==> src/rtl/mdiv_seq.sv <==
// Radix-2 restoring mantissa divider: one quotient bit per clock, valid/ready on both sides.
// Produces the normalized quotient fraction of 1.m1 / 1.m2 and an exponent-decrement flag.
module mdiv_seq #(
    parameter int WIDTH = 23
) (
    input  logic             clk,
    input  logic             reset,
    input  logic             in_valid,
    output logic             in_ready,
    input  logic [WIDTH-1:0] m1,
    input  logic [WIDTH-1:0] m2,
    output logic             out_valid,
    input  logic             out_ready,
    output logic [WIDTH-1:0] m3,
    output logic             decrement_exponent,
    output logic             busy
);
    localparam int CW = $clog2(WIDTH + 1);

    typedef enum logic [1:0] {IDLE, CALC, DONE} state_t;

    state_t           state, state_nx;
    logic [WIDTH:0]   div_q;
    logic [WIDTH+1:0] rem_q;
    logic [WIDTH:0]   quo_q;
    logic [CW-1:0]    cnt_q;

    logic             q_bit;
    logic [WIDTH+1:0] rem_sub;
    logic [WIDTH+1:0] rem_nx;
    logic [WIDTH:0]   quo_nx;

    // One restoring step; R stays below 2*D so WIDTH+2 bits never overflow.
    always_comb begin
        q_bit   = (rem_q >= {1'b0, div_q});
        rem_sub = q_bit ? (rem_q - {1'b0, div_q}) : rem_q;
        rem_nx  = rem_sub << 1;
        quo_nx  = {quo_q[WIDTH-1:0], q_bit};
    end

    always_ff @(posedge clk) begin
        if (reset) state <= IDLE;
        else       state <= state_nx;
    end

    always_comb begin
        state_nx  = state;
        in_ready  = 1'b0;
        out_valid = 1'b0;
        busy      = 1'b1;
        case (state)
            IDLE: begin
                in_ready = 1'b1;
                busy     = 1'b0;
                if (in_valid) state_nx = CALC;
            end
            CALC: begin
                if (cnt_q == '0) state_nx = DONE;
            end
            DONE: begin
                out_valid = 1'b1;
                if (out_ready) state_nx = IDLE;
            end
            default: begin
                state_nx = IDLE;
            end
        endcase
    end

    always_ff @(posedge clk) begin
        if (reset) begin
            div_q              <= '0;
            rem_q              <= '0;
            quo_q              <= '0;
            cnt_q              <= '0;
            m3                 <= '0;
            decrement_exponent <= 1'b0;
        end else begin
            case (state)
                IDLE: begin
                    if (in_valid) begin
                        div_q <= {1'b1, m2};
                        rem_q <= {2'b01, m1};
                        quo_q <= '0;
                        cnt_q <= CW'(WIDTH);
                    end
                end
                CALC: begin
                    rem_q <= rem_nx;
                    quo_q <= quo_nx;
                    if (cnt_q == '0) begin
                        // Quotient below 1.0 loses its leading one; renormalize by one place.
                        decrement_exponent <= ~quo_nx[WIDTH];
                        m3 <= quo_nx[WIDTH] ? quo_nx[WIDTH-1:0]
                                            : {quo_nx[WIDTH-2:0], 1'b0};
                    end else begin
                        cnt_q <= cnt_q - 1'b1;
                    end
                end
                default: ;
            endcase
        end
    end

endmodule

==> config.mk <==
export PLATFORM = asap7
export DESIGN_NAME = mdiv_seq
export DESIGN_NICKNAME = d
export VERILOG_FILES = /design/src/rtl/mdiv_seq.sv
export SDC_FILE = /design/constraint.sdc
export NUM_CORES = 1
export LEC_CHECK = 0
export BUFFER_PORTS_ARGS = -buffer_cell BUFx2_ASAP7_75t_R
export CAP_MARGIN = 40
export CELL_PAD_IN_SITES_DETAIL_PLACEMENT = 1
export CELL_PAD_IN_SITES_GLOBAL_PLACEMENT = 2
export CORE_MARGIN = 0.5
export CORE_UTILIZATION = 36
export CORNER = WC
export DETAILED_ROUTE_END_ITERATION = 12
export HOLD_SLACK_MARGIN = 8.0
export PLACE_DENSITY_LB_ADDON = 0.2
export SYNTH_ARGS = -nofsm -noshare
export SYNTH_HDL_FRONTEND = slang
export SYNTH_SLANG_ARGS = --single-unit
==> constraint.sdc <==
# times in ps, capacitances in fF
create_clock -name clk -period 630 [get_ports clk]
set_input_delay 31.5 -clock clk [delete_from_list [all_inputs] [get_ports clk]]
set_output_delay 31.5 -clock clk [all_outputs]
set_load 1 [all_outputs]
Word level (Yosys, flattened, before mapping)
Index checks and enable logic that the tools add are counted.
{"block": "classes", "n_mul": 0, "shifts": 0, "muxes": 16, "n_reduce_logical": 8, "n_eq_ne": 6, "n_addsub": 2, "n_bitwise": 1, "magnitude_cmp": 1, "n_div": 0}
{"op": "case mux 25 bit (2 select lines)", "count": 1}
{"op": "2-to-1 mux 23 bit", "count": 2}
{"op": "case mux 23 bit (2 select lines)", "count": 1}
{"op": "greater-or-equal comparator 25 x 24 -> 1 bit", "count": 1}
{"op": "2-to-1 mux 25 bit", "count": 1}
{"op": "2-to-1 mux 24 bit", "count": 1}
{"op": "subtractor 24 bit", "count": 1}
{"op": "2-to-1 mux 5 bit", "count": 2}
{"op": "case mux 5 bit (2 select lines)", "count": 1}
{"op": "inequality test 2 bit, second input constant", "count": 4}
{"op": "2-to-1 mux 2 bit", "count": 3}
{"op": "case mux 2 bit (3 select lines)", "count": 1}
{"op": "AND reduction 2 bit", "count": 3}
{"op": "AND reduction 3 bit", "count": 2}
{"op": "logical NOT 5 bit", "count": 1}
{"op": "subtractor 5 x 1 -> 5 bit, second input constant", "count": 1}
{"op": "2-to-1 mux 1 bit", "count": 3}
{"op": "== test 2 x 1 -> 1 bit, second input constant", "count": 1}
{"op": "== test 2 bit, second input constant", "count": 1}
{"op": "logical NOT 2 bit", "count": 1}
{"op": "nonzero test 2 bit", "count": 1}
{"op": "inverter 1 bit", "count": 1}
{"block": "word_totals", "latch_bits": 0, "in_bits": 50, "mem_count": 0, "romBits": 0, "word_cells": 41, "mem_bits_rw": 0, "output_inout_bits": 27, "regBits": 103}

Longest topological paths before layout
Gate-level depths: netlist (run 1).
{"block": "logic_depth", "word_depth": 3, "depth_mapped": 13, "mapped_depth_nobuf": 12}

Least setup slack after synthesis (run 1)
Ideal clock, no wire load.
{"block": "synth_path", "path_type": "register to register", "from": "reg div_q[0]", "to": "reg rem_q[13]", "path_stages_with_launch": 14, "setup_time_ps": 7.9, "period_less_slack_ps": 612.2, "n_path_buf": 1, "required_ps": 622.1, "arrival_time_ps": 604.3, "path_slack_ps": 17.8, "cell_sequence": "DFFHQNx1 INVx1 AND2x2 FAx1 MAJx2 OA211x2 OA21x2 OR4x2 AND4x2 AND3x2 XNOR2x1 AO221x1 OA211x2 BUFx6f"}
{"block": "synth_via", "elab_chain_cells": 3, "word_cells_on_any_way": 4, "classes_between": "add/sub (1); order compare (1); mux (2)"}
{"element": "from (decl)", "line": "23", "rtl": "logic [WIDTH:0] div_q;"}
{"element": "from (signal assigned)", "line": "82", "rtl": "div_q <= {1'b1, m2};"}
{"element": "subtractor 24 bit / greater-or-equal comparator 25 x 24 -> 1 bit (equally long branches)", "line": "36, 35"}
{"element": "2-to-1 mux 24 bit (*)", "line": "36", "rtl": "rem_sub = q_bit ? (rem_q - {1'b0, div_q}) : rem_q;"}
{"element": "case mux 25 bit (2 select lines) (*)", "line": "79", "rtl": "case (state)"}
{"element": "to (signal assigned)", "line": "83", "rtl": "rem_q <= {2'b01, m1};"}
{"element": "to (signal assigned)", "line": "89", "rtl": "rem_q <= rem_nx;"}
{"element": "to (decl)", "line": "24", "rtl": "logic [WIDTH+1:0] rem_q;"}
Mark *: on every way between the ends. The rest lies on a longest branch, timed or not.
A chain may end at the register's enable or synchronous reset.

Worst setup path in the final report (run 1)
{"block": "layout_path", "from": "reg div_q[0]", "to": "reg rem_q[23]"}
Same word-level chain as after synthesis.

==> results.yml, run 1 <==
die:
  pin_count: 77
  die_area_um2: 310
  core_um2: 273
  start_util_pct: 36.4
  rows: 61
  dieHeight_um: 17.6
  die_w_um: 17.6
clocking:
  cts_made_buffers: 9
  ctsRootBufferMaster: "BUFx4"
  cts_tree: "built"
  clock-sinks: 103
  cts_buffer_depth: 2
  cts_htree_levels: 3
  clkLatencyLatePin_ps: 104
  clk_pin_slew_worst_paths_ps: 54
logic_synthesis:
  seq_area_frac_synth_pct: 30.2
  yosys_register_bits: 103
  synthFlopType: "DFFHQNx1"
  avgSynthCellArea_um2: 0.128
  synth_cell_type_count: 46
  synthArstFlopShare_pct: 0
  syn-instance-count: 776
  mappedNetlistArea_um2: 99.4
  yosys_warnings: 1
  synth.net_count: 827
global_routing:
  grt_pass1_vias: 7112
  grt-ovfl-total: 0
  grt_first_pass_wirelength_um: 3640
  grt_start_max_net_pins: 44
  grt_usage_pct: 9.22
final_layout:
  stdcell_count: 1032
  diodes: 0
  drive_gt1_share_pct: 53.7
  fill_cells: 1753
  area_delta_synth_final_pct: 14.2
  nNetsFinal: 956
power_and_ir_drop:
  power.density_nw_per_um2: 5050
  peakVddDrop_mv: 1.44
  p_leak_nw: 1330
  totalPowerFinal_w: 0.000574
placement:
  gp_congestion: 0.557
  portBuffers: 76
  place_inst: 929
  dp_hpwl_um: 1620
route:
  wl_per_cell_um: 2.24
  wl_m4_um: 92
  wl_m3_um: 1110
  top_layer_used: "M5"
  drtPass1Iterations: 4
  drc: 0
  via_per_inst: 7.23
  drt_iter0_drc: 197
  ant_nets: 0
  vias: 7458
  finalWirelength_um: 2310
  wl_m2_um: 1070
sta:
  layout_worst_path_cycle_share_pct: 100
  hold_violations: 0
  setup_ws_ps: -0.193
  drv_slew: 0
  layout_min_cycle_time_ps: 630
  worst_pin_slew_ps: 239
  fin_skew_ps: 9.56
  slew_headroom_pct: 25.2
  rsz0062_at_grt: "true"
  whs_ps: 15.0
  max_freq_ghz: 1.59
  setup_viol: 1
critical_path:
  crit_path_max_fanout: 2
  cp-start-kind: "flop"
  arrival_ps: 711
  endpoint_kind: "flop"
  crit_required_ps: 711
  path_class: "flop to flop"
worst_hold_path:
  hp-class: "input port to flop"
run:
  max_cap_violations: 0
status:
  violations: "negative setup slack"
  outcome: "finished with violations"
==> critical path, stage by stage (launching register included) <==
cell      delay (ps)
DFFHQNx1          91
INVx1             25
AND2x2            36
FAx1              36
MAJx2             56
OA211x2           52
OA21x2            40
OR5x1             78
AO32x1            51
XNOR2x2           42
AND2x4            28
XNOR2x2           41
OA21x2            30
==> layout make-up <==
cell class	count	area (um^2)	share of cell area, %
multi-input cells	506	58.5	51.5
flip-flops and latches	103	30.0	26.5
repair buffers	207	15.2	13.4
well taps	122	3.56	3.13
inverters	78	3.44	3.03
clock inverters	7	1.87	1.64
clock buffers	9	0.919	0.809
==> power by group <==
part           internal (W)  switching (W)
sequential         0.000174      0.0000148
clock             0.0000294      0.0000654
combinational      0.000156       0.000133
total              0.000360       0.000213
==> registers in the layout, summed over array words and instances (netlist names) <==
| name | flops |
|---|---|
| rem_q | 25 |
| m3 | 23 |
| cnt_q | 5 |
| quo_q | 23 |
| decrement_exponent | 1 |
| div_q | 24 |
| state | 2 |
==> metal layers <==
metal / up-vias / GRT usage, %
M7: - / 0
M1: 2922 / -
M3: 262 / 18.3
M5: 0 / 1.74
M2: 4221 / 23.4
M6: 0 / 0
M4: 53 / 1.36
==> stage by stage <==
step	util (%)	area [um^2]	setup slack [ps]	TNS, ps
after CTS	40.9	112	-7.21	-7.21
after global routing	41.6	114	-14.6	-45.8
after global placement	38.2	104	8.68	0
final	41.6	114	-0.193	-0.193
after floorplan	-	99.4	17.8	0
after detailed placement	38.2	104	2.89	0
==> cell usage in the layout, fill, tap and decap left out, types with 14 or more instances in the layout <==
master    count
BUFx2       198
DFFHQNx1    103
OA211x2      86
INVx1        76
AND2x2       59
AO21x1       45
NAND2x1      39
XNOR2x2      32
OA21x2       29
OR2x2        27
AOI211x1     25
OAI22x1      23
XNOR2x1      16
AO221x1      16
AND3x1       15
OR3x1        14
==> kinds of logic (layout without fill, tap and decap cells) <==
group / after synthesis / in the layout / share of synthesized area, %
compound gates: 257 / 257 / 31.6
buf+inv: 167 / 301 / 11.0
xor+xnor: 54 / 54 / 8.95
flops: 103 / 103 / 30.2
fa+ha+maj: 5 / 5 / 0.733
simple gates: 190 / 190 / 17.5
==> final timing paths <==
path | startpoint | endpoint | slack (ps) | cells past startpoint
worst max-delay path | div_q[0] | rem_q[23] | -0.2 | 12
worst min-delay path | m1[0] | rem_q[0] | 15 | 4
worst max register to register | div_q[0] | rem_q[23] | -0.2 | 12
worst min register to register | m3[18] | m3[18] | 85 | 1
==> synth_stat cells, types with 14 or more instances <==
library cell	instances	area [um^2]
BUFx2	74	5.39
OR2x2	27	2.36
AND2x2	60	5.25
XNOR2x1	16	2.80
DFFHQNx1	103	30.0
AO221x1	16	2.33
OA21x2	29	2.96
OR3x1	14	1.22
OAI22x1	23	3.35
XNOR2x2	32	5.13
AO21x1	45	3.94
OA211x2	86	10.0
AND3x1	15	1.31
AOI211x1	25	4.37
NAND2x1	39	3.41
INVx1	77	3.37
==> what timing repair did <==
item / CTS / global route
hold endpoints to repair: 39 / 8
hold buffers: 63 / 8
pin swaps: 4 / 9
resized for setup: 0 / 4
endpoints found under the setup margin: 2 / 18
setup buffers: 2 / 14
(Power assumes the default switching activity.)
==> run 2: changes to the inputs <==
--- a/config.mk
+++ b/config.mk
@@ -16,4 +16,5 @@
 export HOLD_SLACK_MARGIN = 8.0
 export PLACE_DENSITY_LB_ADDON = 0.2
+export REMOVE_ABC_BUFFERS = 1
 export SYNTH_ARGS = -nofsm -noshare
 export SYNTH_HDL_FRONTEND = slang
==> constraint.sdc (replaced) <==
# times in ps, capacitances in fF
create_clock -name clk -period 630 [get_ports clk]
set_input_delay 31.5 -clock clk [delete_from_list [all_inputs] [get_ports clk]]
set_output_delay 31.5 -clock clk [all_outputs]
set_load 2 [all_outputs]
==> results.yml, run 2 (synthesis results as in run 1) <==
critical_path:
  crit_required_ps: 716
  endpoint_kind: "flop"
  worst_r2r_startpoint: "div_q[0]"
  arrival_ps: 709
  cp-start-kind: "flop"
  crit_path_max_fanout: 3
  path_class: "flop to flop"
  crit_path_start: "div_q[0]"
global_routing:
  grt_first_pass_wirelength_um: 3680
  grt-ovfl-total: 0
  grt_pass1_vias: 7312
  grt_start_max_net_pins: 44
  grt_usage_pct: 9.40
die:
  start_util_pct: 36.4
  core_um2: 273
  dieHeight_um: 17.6
  rows: 61
  die_area_um2: 310
  pin_count: 77
  die_w_um: 17.6
placement:
  gp_congestion: 0.561
  dp_hpwl_um: 1620
  postPlaceCellArea_um2: 104
  portBuffers: 76
clocking:
  cts_tree: "built"
  cts_buffer_depth: 2
  cts_htree_levels: 3
  clkLatencyLatePin_ps: 103
  clock-sinks: 103
  ctsRootBufferMaster: "BUFx4"
  cts_made_buffers: 9
  clk_pin_slew_worst_paths_ps: 52
sta:
  slew_headroom_pct: 22.2
  max_freq_ghz: 1.60
  fin_skew_ps: 8.38
  drv_slew: 0
  layout_min_cycle_time_ps: 623
  setup_viol: 0
  hold_violations: 0
  layout_worst_path_cycle_share_pct: 98.9
  worst_pin_slew_ps: 249
  rsz0062_at_grt: "true"
final_layout:
  diodes: 0
  final_common_cell: "BUFx2"
  fill_cells: 1755
  regMostFlops: "rem_q"
  biggestRegsByFlops: "rem_q x25, div_q x24"
  nNetsFinal: 944
  area_delta_synth_final_pct: 13.0
  regArea_um2: 30.0
  drive_gt1_share_pct: 53.1
  largest_reg_flops: 25
  stdcell_area_um2: 112
  multiInputGateArea_um2: 58.4
  layout_common_cells: "187 x BUFx2, 103 x DFFHQNx1, 86 x OA211x2"
run:
  max_cap_violations: 0
route:
  drc: 0
  ant_nets: 0
  drt_iter0_drc: 221
  via_per_inst: 7.32
  drtPass1Iterations: 4
  vias: 7460
  finalWirelength_um: 2330
  wl_per_cell_um: 2.28
power_and_ir_drop:
  peakVddDrop_mv: 1.48
  p_leak_nw: 1320
  totalPowerFinal_w: 0.000576
  power.density_nw_per_um2: 5120
worst_hold_path:
  hp-class: "input port to flop"
  hold_start: "m1[19]"
status:
  outcome: "finished clean"
run 2: changes by cell type in the layout (fill, tap and decap cells not counted), moves of 2 or more:
cell and change:
BUFx2 -11, BUFx3 -6, BUFx6f +3, CKINVDCx8 -3
BUFx5 +2
run 2: routing by layer:
layer	up-vias	wire, um	GRT usage [%]
M2	4210	1070	23.7
M7	-	0	0
M3	287	1100	18.5
M1	2898	-	-
M5	0	46	2.06
M6	0	0	0
M4	65	105	1.50
run 2: area by class of cell:
cell class                 count  area share [%]
multi-input combinational    506            52.0
sequential                   103            26.7
timing repair buffer         195            13.0
tap                          122            3.17
inverter                      78            3.06
clock buffer                  10            1.21
clock inverter                 5           0.882
run 2: path summary, 6_finish.rpt:
path / endpoint / slack [ps] / cells after the start
worst max-delay path: rem_q[23] / 7 / 12
worst min-delay path: rem_q[19] / 14 / 4
worst max register to register: rem_q[23] / 7 / 12
worst min register to register: m3[22] / 85 / 1
run 2: metrics by stage:
step           hold WS (ps)  std cells  utilization [%]  setup slack [ps]  setup TNS [ps]
2_1_floorplan          22.8        687                -              -155           -2944
3_3_place_gp           74.8        927             38.2              7.87               0
3_5_place_dp           75.0        927             38.2              1.79               0
4_1_cts                8.18       1003             40.7              1.31               0
5_1_grt                8.34       1019             41.2             -12.2           -26.1
6_report               13.7       1019             41.2              6.91               0
run 2: power by group:
group | switching, W | leakage, nW | internal (W)
logic | 0.000133 | 1010 | 0.000155
clock network | 0.0000590 | 34.7 | 0.0000378
registers | 0.0000160 | 278 | 0.000174
run 2: what timing repair did:
item,in CTS,in global routing
endpoints found under the hold margin,39,11
hold buffers,60,11
setup buffers,1,5
endpoints found under the setup margin,2,5
pin swaps,2,7
gates resized for setup,0,1
run 2: worst max-delay path, stage by stage, from the launching register on:
cell      delay (ps)
DFFHQNx1          89
INVx1             24
AND2x2            36
FAx1              35
MAJx2             57
OA211x2           52
OA21x2            40
OR5x1             78
AO32x1            55
XNOR2x2           40
AND2x2            30
XNOR2x2           42
OA21x2            29
